==> src/rtl/mul_booth.sv <==
// Sequential 32x32 radix-4 Booth multiplier, 17 steps per operation.
// Product returned on Z as {HI, LO}; signed and unsigned share one datapath.
//
// state | meaning
// ------+----------------------------------------------------------
// IDLE  | waiting for start; Z holds the last product
// RUN   | one Booth step per cycle, 17 steps in total
// DONE  | product on Z, done pulses for one cycle
module mul_booth #(
    parameter int WIDTH = 32
) (
    input  logic                 clk,
    input  logic                 reset_n,
    input  logic                 start,
    input  logic                 is_signed,
    input  logic [WIDTH-1:0]     Multiplicand,
    input  logic [WIDTH-1:0]     Multiplier,
    output logic                 busy,
    output logic                 done,
    output logic [2*WIDTH-1:0]   Z
);

    localparam int EW    = WIDTH + 2;        // extended operand width (34)
    localparam int AW    = 2 * EW;           // accumulator width (68)
    localparam int STEPS = EW / 2;           // Booth steps (17)
    localparam int SW    = $clog2(STEPS);

    typedef enum logic [1:0] {
        IDLE = 2'd0,
        RUN  = 2'd1,
        DONE = 2'd2
    } state_t;

    state_t            state, state_next;
    logic [EW-1:0]     mcand;
    logic [EW:0]       win;
    logic [AW-1:0]     acc;
    logic [AW-1:0]     acc_next;
    logic [SW-1:0]     step;
    logic              accept;
    logic              run_step;
    logic              last_step;
    logic [AW-1:0]     m_ext;
    logic [AW-1:0]     m_shift;
    logic [AW-1:0]     pp;
    logic [EW-1:0]     mcand_ext;
    logic [EW-1:0]     mplier_ext;

    always_ff @(posedge clk or negedge reset_n) begin
        if (!reset_n) state <= IDLE;
        else          state <= state_next;
    end

    always_comb begin
        state_next = state;
        accept     = 1'b0;
        run_step   = 1'b0;
        last_step  = 1'b0;
        case (state)
            IDLE: begin
                if (start) begin
                    accept     = 1'b1;
                    state_next = RUN;
                end
            end
            RUN: begin
                run_step = 1'b1;
                if (step == SW'(STEPS - 1)) begin
                    last_step  = 1'b1;
                    state_next = DONE;
                end
            end
            DONE: state_next = IDLE;
            default: state_next = IDLE;
        endcase
    end

    always_comb begin
        mcand_ext  = is_signed ? {{2{Multiplicand[WIDTH-1]}}, Multiplicand}
                               : {2'b00, Multiplicand};
        mplier_ext = is_signed ? {{2{Multiplier[WIDTH-1]}}, Multiplier}
                               : {2'b00, Multiplier};
    end

    // Partial product: recoded digit times multiplicand, aligned to this step.
    always_comb begin
        m_ext   = {{(AW-EW){mcand[EW-1]}}, mcand};
        m_shift = m_ext << (2 * step);
        pp      = '0;
        case (win[2:0])
            3'b001, 3'b010: pp = m_shift;
            3'b011:         pp = m_shift << 1;
            3'b100:         pp = -(m_shift << 1);
            3'b101, 3'b110: pp = -m_shift;
            default:        pp = '0;
        endcase
        acc_next = acc + pp;
    end

    always_ff @(posedge clk or negedge reset_n) begin
        if (!reset_n) begin
            mcand <= '0;
            win   <= '0;
            acc   <= '0;
            step  <= '0;
            busy  <= 1'b0;
            done  <= 1'b0;
            Z     <= '0;
        end else begin
            if (accept) begin
                mcand <= mcand_ext;
                win   <= {mplier_ext, 1'b0};
                acc   <= '0;
                step  <= '0;
                busy  <= 1'b1;
            end
            if (run_step) begin
                acc  <= acc_next;
                win  <= {{2{win[EW]}}, win[EW:2]};
                step <= step + SW'(1);
            end
            if (last_step) begin
                Z    <= acc_next[2*WIDTH-1:0];
                done <= 1'b1;
            end
            if (state == DONE) begin
                done <= 1'b0;
                busy <= 1'b0;
            end
        end
    end

endmodule

==> config.mk <==
export PLATFORM = asap7
export DESIGN_NAME = mul_booth
export DESIGN_NICKNAME = d
export VERILOG_FILES = /design/src/rtl/mul_booth.sv
export SDC_FILE = /design/constraint.sdc
export NUM_CORES = 1
export LEC_CHECK = 0
export BUFFER_PORTS_ARGS = -buffer_cell BUFx4_ASAP7_75t_R
export CAP_MARGIN = 20
export CORE_MARGIN = 1
export CORE_UTILIZATION = 30
export CORNER = BC
export DETAILED_ROUTE_END_ITERATION = 7
export PLACE_DENSITY = 0.57
export SYNTH_ARGS = -nofsm -noshare
export SYNTH_HDL_FRONTEND = slang
export SYNTH_SLANG_ARGS = --single-unit
==> constraint.sdc <==
# times in ps, capacitances in fF
create_clock -name clk -period 865 [get_ports clk]
set_clock_uncertainty 10 [all_clocks]
set_input_delay 43.25 -clock clk [delete_from_list [all_inputs] [get_ports clk]]
set_output_delay 43.25 -clock clk [all_outputs]
set_load 0.5 [all_outputs]
==> flow_metrics.py, run 1 <==
metrics = {
    "outcome": {
        "status": "finished, final reports clean",
    },
    "timing": {
        "setup_violations": 0,
        "fin_crit_ps": 764,
        "drv_slew": 0,
        "tns_ps": 0,
        "min_period_over_period_pct": 88.3,
        "rsz0062_at_grt": "false",
        "slew_headroom_pct": 34.3,
        "finalHoldViolCount": 0,
        "worst_pin_slew_ps": 210,
        "fmax_mhz": 1310,
    },
    "grt": {
        "grt_overflow": 0,
        "top_usage_layer": "M2",
        "m3_usage_pct": 16.5,
        "m2_usage_pct": 22.4,
        "grt_pass1_wl_um": 13900,
        "grt_max_degree": 80,
        "grt_usage_pct": 8.54,
        "grt_pass1_vias": 23500,
        "grt_use_m4_pct": 1.65,
    },
    "logic_synthesis": {
        "synth-simple-area-share_pct": 25.2,
        "synth_xor_xnor_area_share_pct": 6.31,
        "synthCells": 2709,
        "ys_async_sr_fraction_pct": 100,
        "ys_top_cells_by_count": "AO21x1, INVx1, DFFASRHQNx1, OA21x2, NAND2x1",
        "synth_comb_area_leader": "compound AO/OA/AOI/OAI gates",
        "yosys.area.top_type": "DFFASRHQNx1",
        "ys_types": 55,
        "ys_seq_area_share_pct": 22.8,
        "post-synth-top-count-cell": "AO21x1",
        "synth_area_um2": 340,
        "synthFlopType": "DFFASRHQNx1",
        "synth_top_area_share_pct": 22.8,
        "ys_warn_count": 1,
        "synth.avg_cell_area_um2": 0.126,
        "ys_seq_elements": 205,
        "synth_compound_area_share_pct": 36.8,
        "synth_fa_ha_area_share_pct": 1.34,
        "synthTopCellsByArea": "DFFASRHQNx1, AO21x1, OA21x2",
    },
    "hold_path": {
        "hold_path_class": "in -> reg",
        "hold_depth": 4,
        "hp-start": "Multiplicand[12]",
        "holdPathEnd": "mcand[12]",
    },
    "route": {
        "wl_um": 9440,
        "antenna_left": 0,
        "vias": 28100,
        "wl_m2_um": 4040,
        "drtIter0Drc": 685,
        "remaining_drc_errors": 0,
        "wl_m4_um": 828,
        "wl_m3_um": 4420,
        "viasPerCell": 8.52,
        "routedWlPerCell_um": 2.86,
        "dr.pass1.iters": 4,
    },
    "floorplanning": {
        "row_count": 124,
        "die_width_um": 35.7,
        "start_util_pct": 30.2,
        "die_y_um": 35.7,
        "io_pins": 134,
        "coreArea_um2": 1130,
        "dieArea_um2": 1270,
    },
    "critical_path": {
        "worstPathMaxFanout": 19,
        "regToRegEndpoint": "Z[46]",
        "worst-setup-path-type": "reg -> reg",
        "crit_slowest_cell": "DFFASRHQNx1",
        "cp-start-kind": "register",
        "timing.rr.start": "step[2]",
        "crit_chain": "INVx1 -> AND2x2 -> AO32x1 -> OR4x1 -> OR4x2 -> OR3x1 -> AO221x1 -> AO21x2 -> OR3x1 -> AO21x1 -> OR5x1 -> OR4x1 -> AND5x1 -> AOI211x1 -> XNOR2x2 -> NAND2x1 -> OA21x2",
        "crit_buf_inv": 1,
        "crit_arrival_ps": 807,
        "critPathTopFamily": "simple AND/OR/NAND/NOR gates",
        "r2r_cells": 17,
        "regToRegSetupSlack_ps": 101,
        "crit_path_end_kind": "register",
        "required_ps": 908,
        "cp_slowest_stage_delay_ps": 81,
    },
    "final_layout": {
        "area_growth_pct": 9.00,
        "antenna_cells": 0,
        "drive_above_1_share_pct": 34.3,
        "final_nets": 3051,
    },
    "clock_tree": {
        "clockRootBuffer": "BUFx8",
        "ctsHtreeMaxLevel": 1,
        "clk_latency_ps": 72,
        "cts_max_path_buffers": 3,
        "cts_made_buffers": 14,
        "clkSlewWorstSetupHoldPaths_ps": 16,
        "cts_tree": "built",
        "cts.sink_count": 205,
    },
    "placement": {
        "gp_congestion": 0.638,
        "place_hpwl_um": 7190,
        "portBuffers": 133,
    },
    "job": {
        "cap_viol_max_count": 0,
    },
}
-- layer usage --
| metal | share of wire (%) | up-vias |
|---|---|---|
| M2 | 43 | 16000 |
| M6 | 0.011 | 2 |
| M7 | 0.032 | - |
| M4 | 8.8 | 158 |
| M3 | 47 | 1707 |
| M5 | 1.5 | 4 |
| M1 | - | 10300 |
-- cells in the final DEF, fill, tap and decap left out, types with 23 or more instances in the layout --
master         n
OR3x1        106
OR2x2         79
NAND2x1      160
AO22x1        27
BUFx4        133
TIEHIx1      205
XNOR2x2      100
BUFx3         29
AOI22x1       59
AND3x1       127
AO32x1        68
OAI21x1       64
NOR2x1       120
NAND3x1       29
OA211x2       99
OAI22x1       50
AND4x1        27
BUFx2         72
AND2x2       155
AO221x1       42
AO21x1       240
AOI21x1       61
INVx1        224
MAJx2         30
DFFASRHQNx1  205
OA31x2        40
OA21x2       162
OR4x1         52
XOR2x2        23
-- stage by stage --
| step | setup WS [ps] | instances | utilization [%] | hold slack, ps | instance area (um2) |
|---|---|---|---|---|---|
| 6_report | 101 | 3299 | 32.9 | 5.60 | 371 |
| 3_5_place_dp | 121 | 3204 | 31.9 | 27.9 | 359 |
| 3_3_place_gp | 129 | 3204 | 31.9 | 27.6 | 359 |
| 2_1_floorplan | 210 | 2913 | - | 16.3 | 349 |
| 4_1_cts | 118 | 3299 | 32.9 | 2.44 | 371 |
| 5_1_grt | 87.6 | 3299 | 32.9 | 3.59 | 371 |
-- worst max path at each step --
stage                     slack, ps  startpoint  depth (start not counted)       to
after floorplan                 210      win[0]                         27  acc[63]
final                           101     step[2]                         17    Z[46]
after CTS                       118     step[2]                         17    Z[46]
after global routing             88     step[2]                         17    Z[46]
after detailed placement        121     step[2]                         17    Z[46]
after global placement          129     step[2]                         17    Z[46]
-- worst min-delay path, delay by kind of cell --
family | cells | cell delay, ps
AOI/OAI and AO/OA | 1 | 14
buffers and inverters | 3 | 40
-- area by class of cell --
class	instances	area, um2
fill	5427	755
multi-input combinational	2091	237
sequential	205	77.7
timing repair buffer	236	21.7
inverter	227	9.97
tap	311	9.07
tie	205	8.97
clock buffer	19	5.03
clock inverter	5	1.17
-- sequential cells by signal (all words and copies together) (netlist names) --
name   count
busy       1
mcand     33
step       5
win       35
done       1
acc       64
state      2
Z         64
-- cell families after synthesis --
logic type | after synthesis
AND/OR/NAND/NOR | 912
adder cells (fa/ha/maj) | 33
XOR/XNOR | 133
buffers and inverters | 412
flip-flops | 205
other | 1
AO/OA/AOI/OAI | 1013
-- repair_timing --
| action | 4_1_cts | 5_1_grt |
|---|---|---|
| endpoints found under the hold margin | 79 | 0 |
| setup buffers | 0 | 0 |
| gates resized for setup | 0 | 0 |
| hold buffers | 71 | 0 |
Power of run 1 is not shown: default switching activity piles up to over one toggle a cycle in this logic, so the estimate is an artifact.
==> inputs of run 2 (changes only) <==
--- a/config.mk
+++ b/config.mk
@@ -13,4 +13,5 @@
 export DETAILED_ROUTE_END_ITERATION = 7
 export PLACE_DENSITY = 0.57
+export SLEW_MARGIN = 10
 export SYNTH_ARGS = -nofsm -noshare
 export SYNTH_HDL_FRONTEND = slang
==> constraint.sdc (replaced) <==
# times in ps, capacitances in fF
create_clock -name clk -period 865 [get_ports clk]
set_clock_uncertainty 10 [all_clocks]
set_input_delay 86.5 -clock clk [delete_from_list [all_inputs] [get_ports clk]]
set_output_delay 86.5 -clock clk [all_outputs]
set_load 0.5 [all_outputs]
==> flow_metrics.py, run 2 (synthesized netlist as in run 1, its figures left out) <==
metrics = {
    "clock_tree": {
        "cts_max_path_buffers": 3,
        "clkSlewWorstSetupHoldPaths_ps": 15,
        "clockRootBuffer": "BUFx8",
        "cts.sink_count": 205,
        "postCtsHoldBufs": 0,
        "cts.repair.resized": 0,
        "cts_made_buffers": 14,
        "ctsHtreeMaxLevel": 1,
        "clk_latency_ps": 71,
        "cts_tree": "built",
        "cts_setup_buffers": 0,
    },
    "critical_path": {
        "crit_chain": "INVx1 -> AND2x2 -> AO32x1 -> OR4x1 -> OR4x2 -> OR3x1 -> AO221x1 -> AO21x2 -> OR3x1 -> AO21x1 -> OR5x1 -> OR4x1 -> AND5x1 -> AOI211x1 -> XNOR2x2 -> NAND2x1 -> OA21x2",
        "r2r_cells": 17,
        "crit_path_end_kind": "register",
        "critPathTopFamily": "simple AND/OR/NAND/NOR gates",
        "crit_arrival_ps": 808,
        "worst-setup-path-type": "reg -> reg",
        "cp-start-kind": "register",
        "crit_slowest_cell": "DFFASRHQNx1",
        "worstPathMaxFanout": 19,
        "cp_slowest_stage_delay_ps": 82,
        "crit_buf_inv": 1,
        "cp.depth": 17,
        "required_ps": 908,
    },
    "placement": {
        "portBuffers": 133,
        "dp_cells": 3204,
        "place_hpwl_um": 7190,
        "pre_cts_ws_ps": 121,
        "gp_congestion": 0.638,
        "placed_cell_area_um2": 359,
    },
    "route": {
        "drtIter0Drc": 711,
        "dr.pass1.iters": 4,
        "wl_um": 9430,
        "vias": 27700,
        "wl_m3_um": 4400,
        "routedWlPerCell_um": 2.92,
        "wl_m4_um": 821,
        "viasPerCell": 8.59,
        "wl_m2_um": 4050,
        "remaining_drc_errors": 0,
        "antenna_left": 0,
    },
    "timing": {
        "slew_headroom_pct": 36.7,
        "tns_ps": 0,
        "setup_ws_ps": 101,
        "min_period_over_period_pct": 88.4,
        "fin_crit_ps": 764,
        "worst_pin_slew_ps": 203,
        "drv_slew": 0,
        "finalHoldViolCount": 0,
        "setup_violations": 0,
        "fmax_mhz": 1310,
        "rsz0062_at_grt": "false",
    },
    "floorplanning": {
        "dieArea_um2": 1270,
        "start_util_pct": 30.2,
        "die_y_um": 35.7,
        "die_width_um": 35.7,
        "row_count": 124,
        "io_pins": 134,
        "coreArea_um2": 1130,
    },
    "grt": {
        "grt_max_degree": 80,
        "grt_pass1_vias": 23200,
        "grt_pass1_wl_um": 13900,
        "grt_overflow": 0,
        "grt_usage_pct": 8.52,
    },
    "final_layout": {
        "mostFrequentLayoutCell": "AO21x1",
        "multi_input_area_um2": 237,
        "final_nets": 2980,
        "fillers": 5421,
        "drive_above_1_share_pct": 32.7,
        "stdcell_count": 3228,
        "area_growth_pct": 7.48,
        "seq_area_um2": 77.7,
        "top_regs": "Z x64, acc x64, win x35",
        "final_cell_mix": "AO21x1, INVx1, DFFASRHQNx1, TIEHIx1, OA21x2",
        "postLayoutCellArea_um2": 366,
        "antenna_cells": 0,
    },
    "job": {
        "cap_viol_max_count": 0,
    },
    "hold_path": {
        "hold_path_class": "in -> reg",
        "hold_depth": 2,
    },
    "outcome": {
        "status": "finished, final reports clean",
    },
}
==> run 2: cell count changes in the layout (fill, tap and decap cells not counted), sizes merged <==
cell  delta
BUF     -71
==> run 2: worst register-to-register path: cells and delay by family (launching register included) <==
family | cells | stage delay, ps
AO/OA/AOI/OAI | 6 | 196
AND/OR/NAND/NOR | 9 | 369
XOR/XNOR | 1 | 37
buffers and inverters | 1 | 58
flip-flops | 1 | 82
==> run 2: metrics by stage <==
stage / utilization [%] / hold slack, ps
2_1_floorplan: - / 26.5
3_3_place_gp: 31.9 / 27.6
3_5_place_dp: 31.9 / 27.9
4_1_cts: 32.5 / 21.2
5_1_grt: 32.5 / 22.4
6_report: 32.5 / 25.7
==> run 2: area by class of cell <==
type | instances | share of cell area [%]
Inverter | 227 | 2.73
Timing Repair Buffer | 165 | 4.53
Tie cell | 205 | 2.45
Clock buffer | 19 | 1.38
Tap cell | 311 | 2.48
Clock inverter | 5 | 0.319
Sequential cell | 205 | 21.3
Multi-Input combinational cell | 2091 | 64.9
==> run 2: routing by layer <==
metal	global-route usage [%]	vias up	share of wire (%)
M1	-	10100	-
M2	22.4	15800	43
M3	16.4	1619	47
M4	1.67	168	8.7
M5	0.913	4	1.6
M6	0	0	0.032
M7	0	-	0
==> run 2: path summary, 6_finish.rpt <==
check / from / end / slack [ps]
setup / recovery: step[2] / Z[46] / 101
hold / removal: Multiplicand[12] / mcand[12] / 26
setup reg to reg: step[2] / Z[46] / 101
hold reg to reg: win[10] / win[10] / 28
max in group asynchronous: reset_n / acc[24] / 655
min in group asynchronous: reset_n / win[27] / 32
Power of run 2 is left out for the same reason.
==> inputs of run 3 (changes only) <==
ABC_AREA = 1   (was unset)
PLACE_DENSITY = 0.49   (was 0.57)
==> flow_metrics.py, run 3 <==
metrics = {
    "critical_path": {
        "cp_slowest_stage_delay_ps": 64,
        "required_ps": 903,
        "regToRegEndpoint": "acc[53]",
        "timing.rr.start": "step[0]",
        "crit_path_end_kind": "register",
        "r2r_cells": 25,
        "worstPathMaxFanout": 89,
        "cp-start-kind": "register",
        "path_common_cell": "NAND2x1",
        "crit_slowest_cell": "NAND2x1",
        "cp.depth": 25,
        "worst-setup-path-type": "reg -> reg",
        "crit_buf_inv": 3,
        "regToRegSetupSlack_ps": 137,
        "crit_arrival_ps": 766,
        "critPathTopFamily": "simple AND/OR/NAND/NOR gates",
    },
    "clock_tree": {
        "cts_setup_buffers": 0,
        "ctsHtreeMaxLevel": 1,
        "clockRootBuffer": "BUFx8",
        "clk_latency_ps": 68,
        "clkSlewWorstSetupHoldPaths_ps": 13,
        "cts_made_buffers": 15,
        "postCtsHoldBufs": 0,
        "cts.repair.resized": 0,
        "cts_tree": "built",
        "cts.sink_count": 205,
        "cts_max_path_buffers": 3,
    },
    "logic_synthesis": {
        "ys_seq_elements": 205,
        "post-synth-top-count-cell": "NAND2x1",
        "synth_compound_area_share_pct": 32.3,
        "synth-simple-area-share_pct": 32.2,
        "synth_area_um2": 394,
        "yosys.area.top_type": "DFFASRHQNx1",
        "ys_async_sr_fraction_pct": 100,
        "synth_xor_xnor_area_share_pct": 5.04,
        "synthCells": 3423,
        "ys_seq_area_share_pct": 19.7,
        "ys_top_cells_by_count": "NAND2x1, INVx1, OAI21x1, NOR2x1, AOI21x1",
        "synth.avg_cell_area_um2": 0.115,
        "synthFlopType": "DFFASRHQNx1",
        "synth_comb_area_leader": "compound AO/OA/AOI/OAI gates",
        "synth_top_area_share_pct": 19.7,
        "ys_warn_count": 1,
        "synthTopCellsByArea": "DFFASRHQNx1, OAI21x1, AOI21x1",
        "synth_fa_ha_area_share_pct": 0.289,
        "ys_types": 50,
    },
    "timing": {
        "finalHoldViolCount": 0,
        "drv_slew": 0,
        "worst_pin_slew_ps": 306,
        "setup_ws_ps": 137,
        "slew_headroom_pct": 4.52,
        "min_period_over_period_pct": 84.2,
        "setup_violations": 0,
        "fin_crit_ps": 728,
        "fmax_mhz": 1370,
        "tns_ps": 0,
        "rsz0062_at_grt": "false",
    },
    "grt": {
        "grt_pass1_vias": 25800,
        "grt_overflow": 0,
        "m2_usage_pct": 21.9,
        "grt_use_m4_pct": 1.26,
        "m3_usage_pct": 16.5,
        "grt_max_degree": 90,
        "top_usage_layer": "M2",
        "grt_pass1_wl_um": 15500,
        "grt_usage_pct": 8.38,
    },
    "route": {
        "remaining_drc_errors": 0,
        "viasPerCell": 7.26,
        "routedWlPerCell_um": 2.61,
        "dr.pass1.iters": 4,
        "vias": 28800,
        "drtIter0Drc": 544,
        "wl_um": 10400,
        "antenna_left": 0,
    },
    "final_layout": {
        "multi_input_area_um2": 275,
        "area_growth_pct": 6.05,
        "final_cell_mix": "NAND2x1, INVx1, OAI21x1, NOR2x1, AOI21x1",
        "fillers": 6622,
        "final_nets": 3699,
        "seq_area_um2": 77.7,
        "top_regs": "Z x64, acc x64, win x35",
        "mostFrequentLayoutCell": "NAND2x1",
        "stdcell_count": 3968,
        "drive_above_1_share_pct": 15.0,
        "antenna_cells": 0,
    },
    "placement": {
        "portBuffers": 133,
        "dp_cells": 3943,
        "pre_cts_ws_ps": 204,
        "place_hpwl_um": 8470,
        "gp_congestion": 0.583,
    },
    "floorplanning": {
        "row_count": 133,
        "dieArea_um2": 1460,
        "die_width_um": 38.2,
        "die_y_um": 38.2,
        "io_pins": 134,
        "coreArea_um2": 1300,
        "start_util_pct": 30.3,
    },
    "outcome": {
        "status": "finished, final reports clean",
    },
    "job": {
        "cap_viol_max_count": 0,
    },
    "hold_path": {
        "hold_path_class": "in -> async",
    },
}
[run 3: cell families after synthesis]
family / count (synthesis)
other: 1
and+or+nand+nor: 1277
AOI/OAI and AO/OA: 1108
xor gates and xnor gates: 123
adders and majority gates: 7
buffers and inverters: 702
DFF: 205
[run 3: stage by stage]
step                utilization (%)  hold slack, ps  cell area (um2)
CTS                            32.1            15.5              417
finish                         32.2            18.9              418
floorplan                         -            26.8              403
global placement               31.7            28.1              412
detailed placement             31.7            28.3              412
global route                   32.2            17.6              418
[run 3: final cells by class]
class | count | area share, %
clock buffers | 18 | 1.14
clock inverters | 6 | 0.255
multi-input cells | 2515 | 65.9
repair buffers | 158 | 3.94
well taps | 333 | 2.32
flip-flops and latches | 205 | 18.6
tie cells | 205 | 2.15
inverters | 528 | 5.67
[run 3: how the worst max path moves through the flow]
stage | startpoint | to | slack (ps)
2_1_floorplan | win[2] | Z[43] | 324
3_3_place_gp | step[0] | acc[46] | 213
3_5_place_dp | step[0] | acc[46] | 204
4_1_cts | step[0] | acc[53] | 197
5_1_grt | step[0] | acc[53] | 139
6_report | step[0] | acc[53] | 137
[run 3: worst reg2reg max path, stage delays in order (launching register included)]
cell         delay, ps
DFFASRHQNx1         61
BUFx6f              40
NAND2x1            155
AOI21x1             20
OAI21x1             22
AOI21x1             17
NOR2x1              27
OAI21x1             15
NAND2x1             20
INVx1               18
NAND3x2             28
NOR2x2              21
NAND2x2             20
XOR2x1              22
AOI21x1             10
NAND2x1             26
XOR2x2              34
NAND2x1             19
NOR2x1              17
AND2x2              24
NAND2x1             13
INVx1                9
AOI21x1             12
AND3x1              25
OAI21x1             12
NAND2x2             12
[run 3: layer usage]
layer	wire length, um	share of wire, %	vias to the layer above
M1	-	-	11300
M2	4660	45	16500
M3	4960	48	969
M4	554	5.3	88
M5	189	1.8	2
M6	2	0.019	0
M7	0	0	-
Power of run 3 is left out for the same reason.
